File: src/rtl/result_to_digits.sv
// result_to_digits: signed ALU result to seven-segment digit codes via double-dabble; RESULT_TO_DIGITS_LZB_EN enables leading-zero blanking
module result_to_digits #(
   parameter int WIDTH  = 8,
   parameter int DIGITS = 4
) (
   input  logic                  clk,
   input  logic                  rst_n,
   input  logic                  start,
   input  logic [WIDTH-1:0]      value,
   input  logic                  ovf,
   output logic                  busy,
   output logic                  done,
   output logic [4*DIGITS-1:0]   digits
);
   localparam int BW = 4*(DIGITS-1);
   localparam int CW = $clog2(WIDTH+1);
   localparam longint unsigned LIMIT = longint'(10)**(DIGITS-1) - 1;

   typedef enum logic [1:0] {IDLE, SHIFT, FORMAT} state_t;

   state_t              state, state_nxt;
   logic [WIDTH-1:0]    mag, mag_in;
   logic [BW-1:0]       bcd, bcd_adj;
   logic [CW-1:0]       cnt;
   logic                neg, ovl;
   logic [4*DIGITS-1:0] fmt;

   assign busy = state != IDLE;

   // next state and magnitude of the incoming value
   always_comb begin
      state_nxt = state == IDLE  ? (start ? SHIFT : IDLE) :
                  state == SHIFT ? (cnt == CW'(1) ? FORMAT : SHIFT) : IDLE;
      mag_in    = value[WIDTH-1] ? -value : value;
   end

   // add-3 correction on every BCD nibble that would overflow when doubled
   always_comb begin
      bcd_adj = bcd;
      for (int i = 0; i < DIGITS-1; i++)
         bcd_adj[4*i+:4] = bcd[4*i+:4] >= 4'd5 ? bcd[4*i+:4] + 4'd3 : bcd[4*i+:4];
   end

`ifdef RESULT_TO_DIGITS_LZB_EN
   int top;
   // blank leading zeros and park the minus sign just left of the top shown digit
   always_comb begin
      top = 0;
      for (int k = 1; k < DIGITS-1; k++)
         if (bcd[4*k+:4] != 4'd0) top = k;
      fmt = '1;
      for (int k = 0; k < DIGITS-1; k++)
         fmt[4*k+:4] = k <= top ? bcd[4*k+:4] : (neg && k == top + 1 ? 4'hA : 4'hF);
      fmt[4*(DIGITS-1)+:4] = neg && top == DIGITS-2 ? 4'hA : 4'hF;
   end
`else
   // all magnitude digits shown, sign in the top field
   always_comb begin
      fmt = {neg ? 4'hA : 4'hF, bcd};
   end
`endif

   // capture, shift engine and output register
   always_ff @(posedge clk or negedge rst_n) begin
      if (!rst_n) begin
         state  <= IDLE;
         done   <= 1'b0;
         digits <= '1;
         mag    <= '0;
         bcd    <= '0;
         cnt    <= '0;
         neg    <= 1'b0;
         ovl    <= 1'b0;
      end else begin
         state <= state_nxt;
         done  <= state == FORMAT;
         if (state == IDLE && start) begin
            mag <= mag_in;
            bcd <= '0;
            cnt <= CW'(WIDTH);
            neg <= value[WIDTH-1];
            ovl <= ovf | (64'(mag_in) > LIMIT);
         end
         if (state == SHIFT) begin
            {bcd, mag} <= {bcd_adj, mag} << 1;
            cnt        <= cnt - CW'(1);
         end
         if (state == FORMAT)
            digits <= ovl ? {DIGITS{4'hB}} : fmt;
      end
   end
endmodule

File: config.mk
export PLATFORM = asap7
export DESIGN_NAME = result_to_digits
export DESIGN_NICKNAME = d
export VERILOG_FILES = /design/src/rtl/result_to_digits.sv
export SDC_FILE = /design/constraint.sdc
export NUM_CORES = 1
export LEC_CHECK = 0
export ABC_AREA = 1
export BUFFER_PORTS_ARGS = -buffer_cell BUFx2_ASAP7_75t_R
export CAP_MARGIN = 20
export CORE_MARGIN = 1.5
export CORE_UTILIZATION = 59
export CORNER = BC
export CTS_CLUSTER_SIZE = 10
export DETAILED_ROUTE_END_ITERATION = 8
export GPL_TIMING_DRIVEN = 0
export PLACE_DENSITY = 0.82
export SYNTH_ARGS = -nofsm -noshare
export SYNTH_HDL_FRONTEND = slang
export SYNTH_SLANG_ARGS = --single-unit
File: constraint.sdc
# times in ps, capacitances in fF
create_clock -name clk -period 230 [get_ports clk]
set_clock_uncertainty 10 [all_clocks]
set_input_delay 69 -clock clk [delete_from_list [all_inputs] [get_ports clk]]
set_output_delay 69 -clock clk [all_outputs]
set_load 2 [all_outputs]
File: asap7_excerpts/config.mk
# From asap7/config.mk (excerpt)
# The design's config.mk overrides what is set with ?=.
export DONT_USE_CELLS          = *x1p*_ASAP7* *xp*_ASAP7*
export DONT_USE_CELLS          += SDF* ICG*
export IO_PLACER_H             ?= M4
export IO_PLACER_V             ?= M5
export MIN_ROUTING_LAYER       ?= M2
export MIN_CLK_ROUTING_LAYER   ?= M4
export MAX_ROUTING_LAYER       ?= M7
File: asap7_excerpts/tech.lef
# From asap7/lef/asap7_tech_1x_201209.lef (excerpt)
LAYER M1
  TYPE ROUTING ;
  DIRECTION VERTICAL ;
  PITCH 0.036 ;
  WIDTH 0.018 ;
END M1
LAYER M2
  TYPE ROUTING ;
  DIRECTION HORIZONTAL ;
  WIDTH 0.018 ;
  PITCH 0.045 0.036 ;
END M2
LAYER M3
  TYPE ROUTING ;
  DIRECTION VERTICAL ;
  PITCH 0.036 ;
  WIDTH 0.018 ;
END M3
LAYER M4
  TYPE ROUTING ;
  DIRECTION HORIZONTAL ;
  PITCH 0.048 ;
  WIDTH 0.024 ;
END M4
LAYER M5
  TYPE ROUTING ;
  DIRECTION VERTICAL ;
  PITCH 0.048 ;
  WIDTH 0.024 ;
END M5
LAYER M6
  TYPE ROUTING ;
  DIRECTION HORIZONTAL ;
  PITCH 0.064 ;
  WIDTH 0.032 ;
END M6
LAYER M7
  TYPE ROUTING ;
  DIRECTION VERTICAL ;
  PITCH 0.064 ;
  WIDTH 0.032 ;
  TYPE ROUTING ;
  DIRECTION VERTICAL ;
END M7
# From asap7/lef/asap7sc7p5t_28_R_1x_220121a.lef (excerpt)
SITE asap7sc7p5t
  CLASS CORE ;
  SIZE 0.054 BY 0.270 ;
END asap7sc7p5t
File: asap7_excerpts/setRC.tcl
# From asap7/setRC.tcl (excerpt)
# kohm/um and fF/um, for estimates until the routed wires are extracted.
set_layer_rc -layer M2 -resistance 4.62311E-02 -capacitance 1.84542E-01
set_layer_rc -layer M3 -resistance 3.63251E-02 -capacitance 1.53955E-01
set_layer_rc -layer M4 -resistance 2.03083E-02 -capacitance 1.89434E-01
set_layer_rc -layer M5 -resistance 1.93005E-02 -capacitance 1.71593E-01
set_layer_rc -layer M6 -resistance 1.18619E-02 -capacitance 1.76146E-01
set_layer_rc -layer M7 -resistance 1.25311E-02 -capacitance 1.47030E-01
set_wire_rc -signal -resistance 3.23151E-02 -capacitance 1.73323E-01
set_wire_rc -clock -resistance 5.13971E-02 -capacitance 1.44549E-01
File: asap7_excerpts/cells.lib
/* An excerpt, not the whole library; the values are those that the flow read. It holds, for a
   selection of cell families, the type with the most total area after synthesis (run 1). It also
   covers part of the worst setup path after layout (run 1). Delay tables are given for some arcs of
   that path. All files have the units and conditions of the first. Other cells, attributes and
   tables are omitted. */
/* asap7/lib/NLDM/asap7sc7p5t_AO_RVT_FF_nldm_211120.lib.gz */
library (asap7sc7p5t_AO_RVT_FF_nldm_211120) {
  delay_model : table_lookup;
  capacitive_load_unit (1,ff);
  leakage_power_unit : "1pW";
  time_unit : "1ps";
  voltage_unit : "1V";
  nom_temperature : 0;
  nom_voltage : 0.77;
  operating_conditions (PVT_0P77V_0C) {
    process : 1;
    temperature : 0;
    voltage : 0.77;
  }
  cell (AO21x1_ASAP7_75t_R) {
    area : 0.08748;
    leakage_power () {
      value : 82.0151;
    }
    pin (Y) {
      direction : output;
      function : "(A1 * A2) + (B)";
    }
    pin (A1) {
      direction : input;
      capacitance : 0.620008;
      rise_capacitance : 0.620008;
      fall_capacitance : 0.611597;
    }
    pin (A2) {
      direction : input;
      capacitance : 0.634173;
      rise_capacitance : 0.634173;
      fall_capacitance : 0.634001;
    }
    pin (B) {
      direction : input;
      capacitance : 0.634463;
      rise_capacitance : 0.626818;
      fall_capacitance : 0.634463;
    }
  }
}
/* asap7/lib/NLDM/asap7sc7p5t_INVBUF_RVT_FF_nldm_220122.lib.gz */
library (asap7sc7p5t_INVBUF_RVT_FF_nldm_211120) {
  lu_table_template (delay_template_7x7_x1) {
    variable_1 : input_net_transition;
    variable_2 : total_output_net_capacitance;
  }
  cell (BUFx2_ASAP7_75t_R) {
    area : 0.0729;
    pin (Y) {
      direction : output;
      function : "A";
      timing () {
        related_pin : "A";
        timing_sense : positive_unate;
        timing_type : combinational;
        cell_rise (delay_template_7x7_x1) {
          index_1 ("5, 10, 20, 40, 80, 160, 320");
          index_2 ("1.44, 2.88, 5.76, 11.52, 23.04, 46.08, 92.16");
          values ( \
            "12.833, 15.1458, 19.2469, 27.0069, 42.2618, 72.6543, 133.354", \
            "14.375, 16.6819, 20.7855, 28.5441, 43.7948, 74.1835, 134.892", \
            "17.1077, 19.4002, 23.4934, 31.2509, 46.5124, 76.8973, 137.61", \
            "20.8177, 23.184, 27.2907, 35.1222, 50.3904, 80.7705, 141.482", \
            "25.6039, 28.1015, 32.3042, 40.0777, 55.4388, 85.8452, 146.558", \
            "31.6728, 34.398, 38.8072, 46.5747, 61.8341, 92.0182, 152.527", \
            "38.4882, 41.6179, 46.4592, 54.3858, 69.8277, 100.137, 160.306" \
          );
        }
      }
    }
    pin (A) {
      direction : input;
      capacitance : 0.577042;
      rise_capacitance : 0.577042;
      fall_capacitance : 0.576706;
    }
  }
  cell (INVx1_ASAP7_75t_R) {
    area : 0.04374;
    leakage_power () {
      value : 32.6162;
    }
    pin (Y) {
      direction : output;
      function : "!A";
    }
    pin (A) {
      direction : input;
      capacitance : 0.683716;
      rise_capacitance : 0.683678;
      fall_capacitance : 0.683716;
    }
  }
}
/* asap7/lib/NLDM/asap7sc7p5t_OA_RVT_FF_nldm_211120.lib.gz */
library (asap7sc7p5t_OA_RVT_FF_nldm_211120) {
  cell (OAI21x1_ASAP7_75t_R) {
    area : 0.11664;
    leakage_power () {
      value : 91.5746;
    }
    pin (Y) {
      direction : output;
      function : "(!A1 * !A2) + (!B)";
    }
    pin (A1) {
      direction : input;
      capacitance : 1.23921;
      rise_capacitance : 1.23921;
      fall_capacitance : 1.22492;
    }
    pin (A2) {
      direction : input;
      capacitance : 1.07892;
      rise_capacitance : 1.07761;
      fall_capacitance : 1.07892;
    }
    pin (B) {
      direction : input;
      capacitance : 1.37889;
      rise_capacitance : 1.37827;
      fall_capacitance : 1.37889;
    }
  }
}
/* asap7/lib/NLDM/asap7sc7p5t_SIMPLE_RVT_FF_nldm_211120.lib.gz */
library (asap7sc7p5t_SIMPLE_RVT_FF_nldm_250407) {
  lu_table_template (delay_template_7x7) {
    variable_1 : input_net_transition;
    variable_2 : total_output_net_capacitance;
  }
  cell (NAND2x2_ASAP7_75t_R) {
    area : 0.1458;
    pin (Y) {
      direction : output;
      function : "(!A) + (!B)";
      timing () {
        related_pin : "B";
        timing_sense : negative_unate;
        timing_type : combinational;
        cell_rise (delay_template_7x7) {
          index_1 ("5, 10, 20, 40, 80, 160, 320");
          index_2 ("1.44, 2.88, 5.76, 11.52, 23.04, 46.08, 92.16");
          values ( \
            "6.34255, 8.44249, 12.4331, 20.1678, 35.4578, 65.9191, 126.773", \
            "7.92297, 10.0419, 14.0515, 21.8378, 37.182, 67.673, 128.519", \
            "10.1703, 12.9648, 17.418, 25.23, 40.6147, 71.1516, 132.055", \
            "13.4707, 17.103, 22.9483, 32.1045, 47.5638, 78.1597, 139.102", \
            "18.4065, 23.1983, 30.8732, 42.9056, 61.3501, 92.3147, 153.208", \
            "26.0384, 32.2279, 42.4121, 58.3301, 82.613, 119.963, 181.664", \
            "38.362, 46.5426, 59.8287, 80.7345, 113.105, 162.384, 237.035" \
          );
        }
      }
    }
    pin (A) {
      direction : input;
      capacitance : 2.09909;
      rise_capacitance : 2.09909;
      fall_capacitance : 2.03619;
    }
    pin (B) {
      direction : input;
      capacitance : 2.22176;
      rise_capacitance : 2.21795;
      fall_capacitance : 2.22176;
    }
  }
  cell (NOR2x1_ASAP7_75t_R) {
    area : 0.08748;
    cell_leakage_power : 45.8729;
    leakage_power () {
      value : 45.8729;
    }
    pin (Y) {
      direction : output;
      function : "(!A * !B)";
    }
    pin (A) {
      direction : input;
      capacitance : 1.08944;
      rise_capacitance : 1.05275;
      fall_capacitance : 1.08944;
    }
    pin (B) {
      direction : input;
      capacitance : 1.10419;
      rise_capacitance : 1.10419;
      fall_capacitance : 1.10223;
    }
  }
}
/* asap7/lib/NLDM/asap7sc7p5t_SEQ_RVT_FF_nldm_220123.lib */
library (asap7sc7p5t_SEQ_RVT_FF_nldm_220123) {
  lu_table_template (delay_template_7x7) {
    variable_1 : input_net_transition;
    variable_2 : total_output_net_capacitance;
  }
  cell (DFFASRHQNx1_ASAP7_75t_R) {
    area : 0.37908;
    leakage_power () {
      value : 190.671;
    }
    pin (QN) {
      direction : output;
      function : "IQN";
      timing () {
        related_pin : "CLK";
        timing_sense : non_unate;
        timing_type : rising_edge;
        cell_fall (delay_template_7x7) {
          index_1 ("5, 10, 20, 40, 80, 160, 320");
          index_2 ("0.72, 1.44, 2.88, 5.76, 11.52, 23.04, 46.08");
          values ( \
            "36.5224, 40.4407, 46.7566, 56.3899, 71.9257, 99.6584, 153.253", \
            "38.0546, 41.9779, 48.2945, 57.9249, 73.4601, 101.169, 154.744", \
            "40.8568, 44.7739, 51.0991, 60.73, 76.2625, 103.966, 157.508", \
            "45.0069, 48.9207, 55.2367, 64.8754, 80.4174, 108.155, 161.747", \
            "50.5199, 54.4289, 60.7485, 70.3828, 85.9414, 113.695, 167.257", \
            "57.7569, 61.6462, 67.9493, 77.5765, 93.1119, 120.851, 174.49", \
            "66.8251, 70.6945, 76.9778, 86.5942, 102.135, 129.85, 183.41" \
          );
        }
      }
    }
    pin (CLK) {
      direction : input;
      capacitance : 0.503152;
      rise_capacitance : 0.503152;
      fall_capacitance : 0.502958;
    }
    pin (D) {
      direction : input;
      capacitance : 0.623429;
      rise_capacitance : 0.623429;
      fall_capacitance : 0.620511;
    }
    pin (RESETN) {
      direction : input;
      capacitance : 0.802909;
      rise_capacitance : 0.802909;
      fall_capacitance : 0.800303;
    }
    pin (SETN) {
      direction : input;
      capacitance : 1.16446;
      rise_capacitance : 1.16211;
      fall_capacitance : 1.16446;
    }
    ff (IQN,IQNN) {
      clear : "!SETN";
      clocked_on : "CLK";
      next_state : "!D";
      preset : "!RESETN";
    }
  }
}
**After elaboration in Yosys (flattened, before gate mapping)**

Index checks and enable logic that the tools add are counted.

- Add/subtract/negate cells: 5
- $lt $le $gt $ge: 3
- Equality and inequality tests: 3
- Mux-type cells: 16
- Reduce and logical (&&, ||, !) cells: 4

Operator list:

| operator | count |
|---|---|
| 12-bit 2-to-1 mux | 2 |
| 8-bit 2-to-1 mux | 3 |
| 4-bit 2-to-1 mux | 4 |
| 15-bit 2-to-1 mux | 1 |
| 4-bit by 3-bit greater-or-equal comparator with 1-bit output (second input constant) | 3 |
| 4-bit by 2-bit adder with 4-bit output (second input constant) | 2 |
| 8-bit negation | 1 |
| 2-bit 2-to-1 mux | 3 |
| 3-bit 2-to-1 mux | 2 |
| 4-bit by 1-bit == test with 1-bit output (second input constant) | 1 |
| 2-bit nonzero test | 2 |
| 4-bit by 1-bit subtractor with 4-bit output (second input constant) | 1 |
| 3-bit by 2-bit adder with 3-bit output (second input constant) | 1 |
| 2-bit by 1-bit == test with 1-bit output (second input constant) | 1 |
| 2-bit == test (second input constant) | 1 |
| 2-bit logical NOT | 1 |
| 1-bit logical AND | 1 |
| 1-bit 2-to-1 mux | 1 |

- Register bits after elaboration: 45
- Bits of input ports: 12
- Output and inout port bits: 18
- Logic and storage cells: 39

**Depth between registers and ports, before layout**

Gate-level depths: netlist (run 1).

- Word-level depth: 4
- Depth in mapped cells: 6
- Mapped depth without buffers: 5

**Worst setup path before layout (run 1)**

OpenSTA, ideal clock, no wires.

- Path type: input-to-reg
- From: in value[7]
- To: reg mag[2]
- Setup time: 15.3 ps
- Data arrival time: 148.4 ps
- Data required time: 204.7 ps
- Slack: 56.3 ps
- Stages: 5
- Cells stage by stage: BUFx2 > INVx1 > NOR2x1 > XNOR2x2 > OAI21x1

- Cells in the longest elaborated chain, start to end: 3

Ends and longest elaborated chain:

| item | line | RTL |
|---|---|---|
| from (decl) | 9 | `input logic [WIDTH-1:0] value,` |
| 8-bit 2-to-1 mux | 34 | `mag_in = value[WIDTH-1] ? -value : value;` |
| 8-bit 2-to-1 mux | 77 | `if (state == IDLE && start) begin` |
| 8-bit 2-to-1 mux | 84 | `if (state == SHIFT) begin` |
| to (signal assigned) | 78 | `mag <= mag_in;` |
| to (signal assigned) | 85 | `{bcd, mag} <= {bcd_adj, mag} << 1;` |
| to (decl) | 22 | `logic [WIDTH-1:0] mag, mag_in;` |

No other way between the ends. The select of a mux whose other input is x is not followed.
A chain may end at the register's enable or synchronous reset.

**Worst setup path in the final report (run 1)**

- From: reg state[0]
- To: out busy

- Cells in the longest elaborated chain, start to end: 1

Ends and longest elaborated chain:

| item | line | RTL |
|---|---|---|
| from (decl) | 21 | `state_t state, state_nxt;` |
| from (signal assigned) | 75 | `state <= state_nxt;` |
| 2-bit nonzero test | 28 | `assign busy = state != IDLE;` |
| to (decl) | 11 | `output logic busy,` |

No other way between the ends.

**Use of the excerpt's cells after synthesis (run 1)**

Cells by type:

| cell type | count | area (sq um) |
|---|---|---|
| DFFASRHQNx1 | 43 | 16.300 |
| OAI21x1 | 18 | 2.100 |
| INVx1 | 47 | 2.056 |
| AO21x1 | 22 | 1.925 |
| NOR2x1 | 19 | 1.662 |
| BUFx2 | 6 | 0.437 |
| NAND2x2 | 2 | 0.292 |
| other types (24) | 86 | 10.352 |
| all cells | 243 | 35.123 |

**Cell delays on the worst setup path of the routed design (run 1)**

With extracted wires. A load is pins plus wire; the timer also models wire resistance, so a delay can differ from the table's value at that load.

- Path type: reg-to-output
- Launch clock arrival: 39.0 ps

Arcs:

| cell type | arc | transitions | wire delay to the input (ps) | input transition (ps) | fanout | output load (fF) | arc delay (ps) |
|---|---|---|---|---|---|---|---|
| DFFASRHQNx1 | CLK to QN | rise to fall | 0.0 | 27.7 | 3 | 4.98 | 59.5 |
| NAND2x2 | B to Y | fall to rise | 0.3 | 38.9 | 2 | 3.39 | 17.8 |
| BUFx2 | A to Y | rise to rise | 0.3 | 20.8 | 1 | 2.28 | 18.5 |

- Data arrival time: 135.6 ps
- Data required time: 151.0 ps
- Slack: 15.4 ps

==> results.md, run 1 <==
- The post-route standard cell area excluding fillers is 41.4 um^2.
- In this run the cell area measured after placement is 40.6 um^2.
- The die boundary width is 10.7 um.
- The multi-input gate area in the final layout is 15.2 um^2.
- The sequential cell area in the final layout is 16.3 um^2.
- Of the synthesized area, sequential elements account for 0.464.
- The worst register-to-register path begins at state[0]$_DFF_PN0_.
- The number of standard-cell rows in the floorplan is 28.
- At the pin with the least slew margin, the transition time is 162 ps.
- Sorting the synthesized cells by how often they occur yields 47 x INVx1, 43 x DFFASRHQNx1, 22 x AO21x1.
- The total negative slack is 0 ps.
- The worst hold path belongs to the class primary input to flop.
- For this configuration, the core starts out at a cell density of 0.606.
- The analysis attributes to cell leakage a power of 19.5 nW.
- The final worst slack is 15.4 ps.
- The maximum single-stage delay on the critical path is 60 ps.
- The detailed-router iteration count before antenna repair is 2.
- At the end of routability-driven placement, the weighted congestion stood at 0.523.
- The core region is 58.0 um^2.
- The total wirelength of the detailed-routed design is 517 um.
- The CTS tree is done.
- The number of nets at the end of the flow is 333.
- The number of library cell types mapped by synthesis is 31.
- For the worst flop-to-flop path, the logic depth is 6.
- The non-filler instance count after layout is 378.
- The maximum number of pins on one net before global-route repair is 44.
- Fill cells in the final layout number 315.
- The maximum vdd ir drop is 7.15 mV.
- The port buffer count is 26.
- The routed length on M4 is 45 um.
- The overall track demand over capacity in global routing is 0.0594.
- Across the run, the number of max-cap violations was 0.
- The remaining antenna violation count after routing is 0.
- The post-synthesis cell count is 243.
- Counting flops and latches in the post-synthesis netlist gives 43.
- For this run, the leading register cell type out of synthesis is DFFASRHQNx1.
- Sorting the synthesized cells by area gives the leading types as DFFASRHQNx1 46%, OAI21x1 6.0%, INVx1 5.9%.
- The number of vias after detailed routing is 2151.
- Setup violations remaining at the end of the flow were counted as 0.
- The post-layout utilization of the core is 0.714.
- The cell area that synthesis handed to floorplanning was 35.1 um^2.
- Clock latency on the worst-skew pair, taken at its later pin, is 39 ps.
- The die is 10.7 um tall.
- By startpoint and endpoint, the worst setup path is classified as flop to output port.
- Dividing the detail-routed via count by the number of cells gives 5.69.
- In the final layout, the share of cells above drive strength 1 is 0.261.
- Data on the critical path is required at its endpoint by 151 ps.
- In this run the most critical hold path is launched from ovf.
- The slack of the worst reg-to-reg path is 54 ps.
- The H-tree was split into 2 levels.
- The cell taking the most area after synthesis is DFFASRHQNx1.
- Of the total power, the share spent switching nets is 0.406.
- In this run the tightest slew margin relative to its limit is 0.493.
- From synthesis to final layout, the design area changed by 17.9%.
- Data on the critical path arrives at its endpoint at 136 ps.
- The run finished with clean final reports.
- The largest fanout on the critical path is 3.
- The worst reg2reg path endpoint is mag[6]$_DFFE_PN0P_.
- Power spread over the standard cell area amounts to 34200 nW/um^2.
- The worst hold path was traced through 2 stages.
- The DRC violations left is 0.
- The number of clock buffers inserted by TritonCTS is 5.
- Global routing finished with a remaining overflow of 0.
- The slowest cell on the critical path is DFFASRHQNx1.
- The fraction of registers with async set or reset after synthesis is 1.00.
- The timing-limited maximum frequency is 4.66 GHz.
- The type of origin of the critical path is a flop.
- The number of global-route vias before repair came to 2067.
- For this run, the number of Yosys warnings is 1.
- Traced cell by cell, the critical path runs through NAND2x2, BUFx2.
- Together, buffers and inverters on the worst path number 1.
- The buffer type at the clock tree root is BUFx2.
- After detailed routing, the M3 layer carries 253 um of wire.
- The final count of pins violating max slew came to 0.
- The minimum period implied by the final worst setup slack is 215 ps.
- In this run, the number of DRC markers left after iteration 0 of detailed routing was 15.
- In the post-synthesis netlist, the cell with the most instances is INVx1.
- The area of the die is 115 um^2.
- The maximum number of buffers from clock root to sink is 2.
- After detailed placement, the design holds a cell count of 369.
- Dividing the detail-routed wire length by the instance count gives 1.37 um.
- The number of hold buffers added after cts is 0.
- The clock edge transition at the registers on the reported setup and hold paths is 28 ps.
- Of the total power, combinational logic draws 0.538.
- At the placement stage, the worst setup path has a slack of 44.4 ps.
- Of the available clock period, the critical path in the final layout requires 0.933.
- The detailed router put a total of 209 um of wire on M2.
- The tree built by TritonCTS fans out to 43 sinks.
- The endpoint type of the worst setup path is an output port.
- The depth of the critical timing path with buffers and inverters included is 2.
- The fraction of power consumed by sequential logic is 0.352.
- Setup repair after global routing left no endpoint under its margin.
- A synthesized cell averages 0.145 um^2.
- The placed wire-length estimate is 409 um.
- The repair_antennas step left the layout with diodes totalling 0.
- In this design, the largest share of critical-path delay is due to flip-flops.
- The number of hold violations in the final report is 0.
- Pin placement for this block handled 30 I/O pins.
- The endpoint of the worst hold path is ovl$_DFFE_PN0P_.
- Of the total power, the clock network draws 0.110.
- The switching power of the nets is 0.000574 W.
- The internal portion of the total power is 0.000842 W.
- Of the post-synthesis cell area, the dominant cell type holds 0.464.
- The first global-routing pass estimated 880 um of wire.
routing by layer:
metal | part of all wire | GRT usage
M7 | 0 | 0
M4 | 0.087 | 0.0244
M5 | 0.019 | 0.0145
M3 | 0.49 | 0.120
M2 | 0.40 | 0.130
M6 | 0 | 0
registers in the layout (all words and copies together), names as in the netlist:
register  cells
done          1
ovl           1
state         2
bcd          12
digits       14
neg           1
cnt           4
mag           8
kinds of logic (layout without fill, tap and decap cells):
logic type,Yosys count,in the layout,synth area share
AO/OA/AOI/OAI,75,75,0.237
buffers and inverters,63,98,0.102
AND/OR/NAND/NOR,50,50,0.145
flip-flops,43,43,0.464
XOR/XNOR,11,11,0.0502
other,1,45,0.00125
area by class of cell:
type / count / share of cell area
clock buffers: 8 / 0.0180
flip-flops and latches: 43 / 0.394
well taps: 56 / 0.0394
inverters: 51 / 0.0563
tie cells: 45 / 0.0475
plain buffers: 12 / 0.0303
multi-input cells: 136 / 0.367
repair buffers: 27 / 0.0479
worst register-to-register path, stage by stage, from the launching register on:
cell	delay, ps
DFFASRHQNx1	60
INVx3	17
NAND2x2	18
INVx4	15
BUFx6f	22
AOI22x1	15
OAI21x1	7
cells in the final DEF, fill, tap and decap left out, types with 2 or more instances in the layout:
master	n
NOR3x1	5
AOI21x1	8
TIEHIx1	45
BUFx3	4
NAND2x1	8
NOR2x1	19
BUFx2	39
XOR2x2	9
AO21x1	22
NOR2x2	2
OAI21x1	18
BUFx6f	2
INVx1	47
NAND2x2	2
XNOR2x2	2
AND3x1	7
AND2x2	5
INVx2	2
OA21x2	10
AO22x1	6
AOI22x1	7
DFFASRHQNx1	43
worst max path at each step:
stage / start / end / slack (ps)
after global placement: start / neg$_DFFE_PN0P_ / 46
after floorplan: value[7] / mag[2]$_DFFE_PN0P_ / 56
final: state[0]$_DFF_PN0_ / busy / 15
after CTS: state[0]$_DFF_PN0_ / busy / 15
after detailed placement: value[0] / mag[4]$_DFFE_PN0P_ / 44
after global routing: state[0]$_DFF_PN0_ / busy / 10
stage by stage:
stage	total power [W]	hold WS, ps
finish	0.00142	29.2
detailed placement	0.00127	29.6
global route	0.00147	26.8
floorplan	0.00116	28.1
global placement	0.00126	29.6
CTS	0.00142	29.0
power by group through the flow:
stage | Clock, W | Combinational, W | Sequential, W
3_3_place_gp | 0 | 0.000751 | 0.000510
3_5_place_dp | 0 | 0.000760 | 0.000511
6_report | 0.000156 | 0.000762 | 0.000499
2_1_floorplan | 0 | 0.000653 | 0.000502
5_1_grt | 0.000165 | 0.000801 | 0.000506
4_1_cts | 0.000158 | 0.000768 | 0.000499
what timing repair did:
action	CTS	global route
setup buffers	1	0
setup endpoints to repair	1	0
resized for setup	0	0
Note: power is estimated with default switching activity, not from simulation.
==> inputs of run 2 (changes only) <==
--- a/config.mk
+++ b/config.mk
@@ -15,6 +15,7 @@
 export DETAILED_ROUTE_END_ITERATION = 8
 export GPL_TIMING_DRIVEN = 0
 export PLACE_DENSITY = 0.82
+export REMOVE_ABC_BUFFERS = 1
 export SYNTH_ARGS = -nofsm -noshare
 export SYNTH_HDL_FRONTEND = slang
 export SYNTH_SLANG_ARGS = --single-unit
==> run 2 against run 1 <==
Global-route usage hardly changed. First-iteration DRC count is 67% higher. Flip-flop and latch count stayed put. Utilization is 1.9 points lower.
==> results.md, run 2 (synthesized netlist as in run 1, its figures left out) <==
- Outcome: finished, final reports clean (unchanged).
- The die boundary width was 10.7 um (unchanged).
- The maximum number of pins on one net before global-route repair came to 44 (unchanged).
- The post-place setup slack came to -3.72 ps (was 44.4 ps).
- The number of max-cap violations is 0 (unchanged).
- Setup repair after global routing missed its margin: no (unchanged).
- The H-tree depth is 2 (unchanged).
- The timing-limited maximum frequency came to 4.64 GHz (was 4.66 GHz).
- The largest register by flop count is digits (unchanged).
- The number of nets at the end of the flow is 322 (was 333).
- The slowest cell on the critical path is DFFASRHQNx1 (unchanged).
- The number of hold violations in the final report is 0 (unchanged).
- The total I/O pin count came to 30 (unchanged).
- The number of clock buffers inserted by TritonCTS is 5 (unchanged).
- The number of global-route vias before repair is 1998 (was 2067).
- The starting density of the core is 0.606 (unchanged).
- The CTS tree is done (unchanged).
- The total wirelength of the detailed-routed design is 521 um (was 517 um).
- The worst slew margin relative to its limit came to 0.514 (was 0.493).
- The remaining antenna violation count after routing is 0 (unchanged).
- The post-route standard cell area excluding fillers is 40.3 um^2 (was 41.4 um^2).
- The port buffer count is 27 (was 26).
- The signal arrival time at the worst endpoint is 137 ps (was 136 ps).
- The maximum single-stage delay on the critical path is 60 ps (about the same).
- The placeable core area is 58.0 um^2 (unchanged).
- The area of the die is 115 um^2 (unchanged).
- Most used cells in the layout excluding fill and tap cells: 47 x INVx1, 45 x TIEHIx1, 43 x DFFASRHQNx1, 32 x BUFx2, 22 x AO21x1 (was 47 x INVx1, 45 x TIEHIx1, 43 x DFFASRHQNx1, 39 x BUFx2, 22 x AO21x1).
- The buffer type at the clock tree root is BUFx2 (unchanged).
- The total of cells resized after clock tree synthesis came to 0 (unchanged).
- Registers with the most flip-flops: digits (14), bcd (12), mag (8) (unchanged).
- The global-route wire length before repair came to 880 um (unchanged).
- The largest fanout on the critical path is 3 (unchanged).
- The number of standard-cell rows in the floorplan is 28 (unchanged).
- The number of inserted diodes is 0 (unchanged).
- The type of origin of the critical path is a flop (unchanged).
- The DRC violations left came to 0 (unchanged).
- The final-report setup violation count was 0 (unchanged).
- The data required time at the worst endpoint is 151 ps (about the same).
- The total negative slack was 0 ps (unchanged).
- The period utilization is 0.938 (was 0.933).
- The type of the worst setup path is flop to output port (unchanged).
- The final count of pins violating max slew is 0 (unchanged).
- The clock latency on the worst-skew pair came to 40 ps (was 39 ps).
- The overall track demand over capacity in global routing is 0.0598 (was 0.0594).
- The routed wire length per instance was 1.42 um (was 1.37 um).
- The final worst slack is 14.3 ps (was 15.4 ps).
- The average vias per placed instance is 5.86 (was 5.69).
- The signed area change from the synthesized netlist to the final layout is 14.8% (was 17.9%).
- The maximum number of buffers from clock root to sink is 2 (unchanged).
- The fraction of final layout cells with drive strength greater than 1 is 0.235 (was 0.261).
- The final RePlAce weighted congestion is 0.529 (was 0.523).
- CP cell instances: NAND2x2, BUFx2 (unchanged).
- The placed wire-length estimate came to 396 um (was 409 um).
- The number of flip-flops under the largest register name is 14 (unchanged).
- The clock edge transition at the registers on the reported setup and hold paths came to 28 ps (about the same).
- The kind of path behind the tightest hold check is primary input to flop (unchanged).
- The most common cell after layout, fill and taps aside is INVx1 (unchanged).
- The power per cell area is 34500 nW/um^2 (was 34200 nW/um^2).
- The total power of the final layout is 0.00139 W (was 0.00142 W).
- The detailed-router iteration count before antenna repair is 2 (unchanged).
- The die height is 10.7 um (unchanged).
- The maximum vdd ir drop is 6.69 mV (was 7.15 mV).
- The endpoint type of the worst setup path is an output port (unchanged).
- The number of DRC markers in iteration 0 is 25 (was 15).
- The remaining global-route overflow is 0 (unchanged).
- The total leakage power came to 18.3 nW (was 19.5 nW).
- The actual transition at the worst max-transition pin is 155 ps (was 162 ps).
- The number of vias after detailed routing is 2152 (was 2151).
- The number of sinks driven by the clock tree is 43 (unchanged).
- The post-detailed-placement cell area is 39.4 um^2 (was 40.6 um^2).
- The minimum period implied by the final worst setup slack is 216 ps (was 215 ps).
run 2: timing repair:
item,CTS,global route
endpoints found under the setup margin,1,0
hold buffers,0,0
setup buffers,1,0
run 2: final timing paths:
check / cells after the start / to / from / slack, ps
setup / recovery: 2 / busy / state[0]$_DFF_PN0_ / 14
hold / removal: 3 / mag[6]$_DFFE_PN0P_ / value[6] / 29
setup reg to reg: 3 / bcd[10]$_DFFE_PN0P_ / state[0]$_DFF_PN0_ / 24
hold reg to reg: 1 / digits[9]$_DFFE_PN1P_ / digits[9]$_DFFE_PN1P_ / 31
max in group asynchronous: 1 / digits[9]$_DFFE_PN1P_ / rst_n / 102
min in group asynchronous: 1 / mag[6]$_DFFE_PN0P_ / rst_n / 42
run 2: per-stage QoR:
| stage | std cells | hold WS, ps | utilization |
|---|---|---|---|
| 2_1_floorplan | 275 | 28.1 | - |
| 3_3_place_gp | 358 | 29.5 | 0.680 |
| 3_5_place_dp | 358 | 30.1 | 0.680 |
| 4_1_cts | 367 | 27.9 | 0.696 |
| 5_1_grt | 367 | 26.2 | 0.696 |
| 6_report | 367 | 28.6 | 0.696 |
run 2: cell type report:
class | instances | area (um^2)
clock inverters | 1 | 0.0729
repair buffers | 28 | 2.06
tie cells | 45 | 1.97
flip-flops and latches | 43 | 16.3
inverters | 51 | 2.33
multi-input cells | 136 | 15.2
clock buffers | 7 | 0.773
fillers | 350 | 17.6
well taps | 56 | 1.63
run 2: where the power goes:
| group | internal [W] | total [W] | switching, W | leakage (nW) |
|---|---|---|---|---|
| Combinational | 0.000312 | 0.000691 | 0.000379 | 12.9 |
| Clock | 0.0000809 | 0.000172 | 0.0000907 | 0.647 |
| Sequential | 0.000426 | 0.000527 | 0.000101 | 4.77 |
| Total | 0.000819 | 0.00139 | 0.000571 | 18.3 |
run 2: critical path, delay by kind of cell, from the launching register on:
| kind | cells | cell delay (ps) |
|---|---|---|
| buffers and inverters | 1 | 18 |
| flip-flops | 1 | 60 |
| AND/OR/NAND/NOR | 1 | 18 |
run 2: layer usage:
metal	global-route usage	wire [um]
M5	0.0193	12
M6	0	0
M4	0.0194	44
M7	0	0
M2	0.131	204
M3	0.122	259
==> inputs of run 3 (changes only) <==
--- a/config.mk
+++ b/config.mk
@@ -8,6 +8,7 @@
 export ABC_AREA = 1
 export BUFFER_PORTS_ARGS = -buffer_cell BUFx2_ASAP7_75t_R
 export CAP_MARGIN = 20
+export CORE_ASPECT_RATIO = 1.4
 export CORE_MARGIN = 1.5
 export CORE_UTILIZATION = 59
 export CORNER = BC
==> run 3 against run 2 <==
Flip-flop and latch count stayed put. Critical path depth stayed put. Sequential share of layout area is 0.25 points lower. First-iteration DRC count is 24% higher. Largest cell class unchanged.
==> results.md, run 3 (synthesized netlist as in run 1, its figures left out) <==
- Outcome: finished, final reports clean (unchanged).
- The DRC violations left is 0 (unchanged).
- The placeable core area came to 57.7 um^2 (was 58.0 um^2).
- The worst reg2reg path endpoint is bcd[2]$_DFFE_PN0P_ (was bcd[10]$_DFFE_PN0P_).
- The multi-input gate area in the final layout is 15.2 um^2 (unchanged).
- The data required time at the worst endpoint is 151 ps (about the same).
- The worst slew margin relative to its limit is 0.503 (was 0.514).
- The kind of path behind the tightest hold check is primary input to flop (unchanged).
- The signal arrival time at the worst endpoint is 136 ps (was 137 ps).
- The number of cells traversed by the worst hold path is 2 (was 3).
- The port buffer count is 27 (unchanged).
- The largest register by flop count is digits (unchanged).
- The number of filler instances in the final layout came to 309 (was 350).
- The die boundary width is 9.52 um (was 10.7 um).
- The start point of the critical path is state[0]$_DFF_PN0_ (unchanged).
- The signed area change from the synthesized netlist to the final layout is 15.5% (was 14.8%).
- The capturing instance or port of the critical path is busy (unchanged).
- The number of hold buffers added after cts is 0 (unchanged).
- The number of inserted diodes is 0 (unchanged).
- The fraction of final layout cells with drive strength greater than 1 is 0.235 (unchanged).
- The number of global-route vias before repair is 2071 (was 1998).
- The number of hold violations in the final report was 0 (unchanged).
- The post-detailed-placement cell area is 39.7 um^2 (was 39.4 um^2).
- The area of the die is 115 um^2 (about the same).
- The power per cell area is 34100 nW/um^2 (was 34500 nW/um^2).
- The actual transition at the worst max-transition pin is 159 ps (was 155 ps).
- The detailed-router iteration count before antenna repair is 2 (unchanged).
- The number of vias after detailed routing is 2153 (was 2152).
- The routed length on M4 came to 37 um (was 44 um).
- The post-place setup slack is -2.04 ps (was -3.72 ps).
- The overall track demand over capacity in global routing is 0.0591 (was 0.0598).
- The timing-limited maximum frequency is 4.65 GHz (was 4.64 GHz).
- The average vias per placed instance is 5.71 (was 5.86).
- The number of nets at the end of the flow is 322 (unchanged).
- The minimum period implied by the final worst setup slack was 215 ps (was 216 ps).
- Most used cells in the layout excluding fill and tap cells: 47 x INVx1, 45 x TIEHIx1, 43 x DFFASRHQNx1, 32 x BUFx2, 22 x AO21x1 (unchanged).
- The total negative slack is 0 ps (unchanged).
- The largest fanout on the critical path came to 3 (unchanged).
- The most common cell after layout, fill and taps aside is INVx1 (unchanged).
- The starting density of the core was 0.608 (was 0.606).
- The global-route wire length before repair was 898 um (was 880 um).
- The total I/O pin count came to 30 (unchanged).
- The number of flip-flops under the largest register name is 14 (unchanged).
- The buffer type at the clock tree root was BUFx2 (unchanged).
- The final hold slack is 28.5 ps (was 28.6 ps).
- Setup repair after global routing missed its margin: no (unchanged).
- The source of the worst register-to-register timing path is state[0]$_DFF_PN0_ (unchanged).
- The placed wire-length estimate is 408 um (was 396 um).
- The number of max-cap violations was 0 (unchanged).
- The remaining global-route overflow was 0 (unchanged).
- The H-tree depth was 2 (unchanged).
- The clock latency on the worst-skew pair is 40 ps (about the same).
- The maximum number of buffers from clock root to sink is 2 (unchanged).
- The endpoint type of the worst setup path is an output port (unchanged).
- The post-layout utilization of the core came to 0.703 (was 0.696).
- The total wirelength of the detailed-routed design came to 522 um (was 521 um).
- The final count of pins violating max slew is 0 (unchanged).
- The total leakage power came to 18.2 nW (was 18.3 nW).
- The wire length on M2 came to 184 um (was 204 um).
- The routed wire length per instance was 1.38 um (was 1.42 um).
- The number of sinks driven by the clock tree came to 43 (unchanged).
- The routed wire length on M3 was 282 um (was 259 um).
- The type of origin of the critical path is a flop (unchanged).
- The die height is 12.1 um (was 10.7 um).
- The sequential cell area in the final layout is 16.3 um^2 (unchanged).
- The final RePlAce weighted congestion is 0.530 (was 0.529).
- The slack of the worst reg-to-reg path is 29 ps (was 24 ps).
- The number of standard-cell rows in the floorplan was 33 (was 28).
- The CTS tree is done (unchanged).
- The number of cells traversed by the worst register-to-register path came to 3 (unchanged).
- The post-route standard cell area excluding fillers is 40.6 um^2 (was 40.3 um^2).
- The period utilization is 0.935 (was 0.938).
- The type of the worst setup path was flop to output port (unchanged).
- The clock edge transition at the registers on the reported setup and hold paths is 29 ps (was 28 ps).
- The final worst slack is 15.0 ps (was 14.3 ps).
- The number of clock buffers inserted by TritonCTS is 5 (unchanged).
- The maximum vdd ir drop is 6.72 mV (was 6.69 mV).
- The maximum number of pins on one net before global-route repair is 44 (unchanged).
- Registers with the most flip-flops: digits (14), bcd (12), mag (8) (unchanged).
- The remaining antenna violation count after routing is 0 (unchanged).
- The final-report setup violation count is 0 (unchanged).
- The number of DRC markers in iteration 0 is 31 (was 25).
-- run 3: how the worst min path moves through the flow --
stage	slack [ps]	from	endpoint
floorplan	28	digits[9]$_DFFE_PN1P_	digits[9]$_DFFE_PN1P_
global placement	29	digits[9]$_DFFE_PN1P_	digits[9]$_DFFE_PN1P_
detailed placement	30	digits[9]$_DFFE_PN1P_	digits[9]$_DFFE_PN1P_
CTS	28	ovf	ovl$_DFFE_PN0P_
global route	26	ovf	ovl$_DFFE_PN0P_
finish	28	ovf	ovl$_DFFE_PN0P_
-- run 3: per-layer routing --
metal | vias up | share of wire | track usage
M1 | 858 | - | -
M2 | 1184 | 0.35 | 0.114
M3 | 97 | 0.54 | 0.133
M4 | 14 | 0.071 | 0.0175
M5 | 0 | 0.031 | 0.0220
M6 | 0 | 0 | 0
M7 | - | 0 | 0
-- run 3: repair_timing --
| action | CTS | global route |
|---|---|---|
| gates resized for setup | 0 | 0 |
| endpoints found under the setup margin | 1 | 0 |
| setup buffers | 1 | 0 |
-- run 3: where the power goes --
| part | switching (W) | internal (W) |
|---|---|---|
| registers | 0.000102 | 0.000426 |
| clock network | 0.0000932 | 0.0000715 |
| logic | 0.000378 | 0.000312 |
-- run 3: area by class of cell --
| class | instances | area share |
|---|---|---|
| clock inverter | 1 | 0.00216 |
| tap | 66 | 0.0474 |
| multi-input combinational | 136 | 0.374 |
| sequential | 43 | 0.402 |
| clock buffer | 7 | 0.0176 |
| tie | 45 | 0.0485 |
| timing repair buffer | 28 | 0.0507 |
| inverter | 51 | 0.0575 |
-- run 3: critical path, stage by stage (launching register included) --
cell         delay, ps
DFFASRHQNx1         60
NAND2x2             17
BUFx2               18
-- run 3: metrics by stage --
stage / power (W) / std cells
floorplan: 0.00111 / 275
global placement: 0.00122 / 368
detailed placement: 0.00123 / 368
CTS: 0.00139 / 377
global route: 0.00144 / 377
finish: 0.00138 / 377
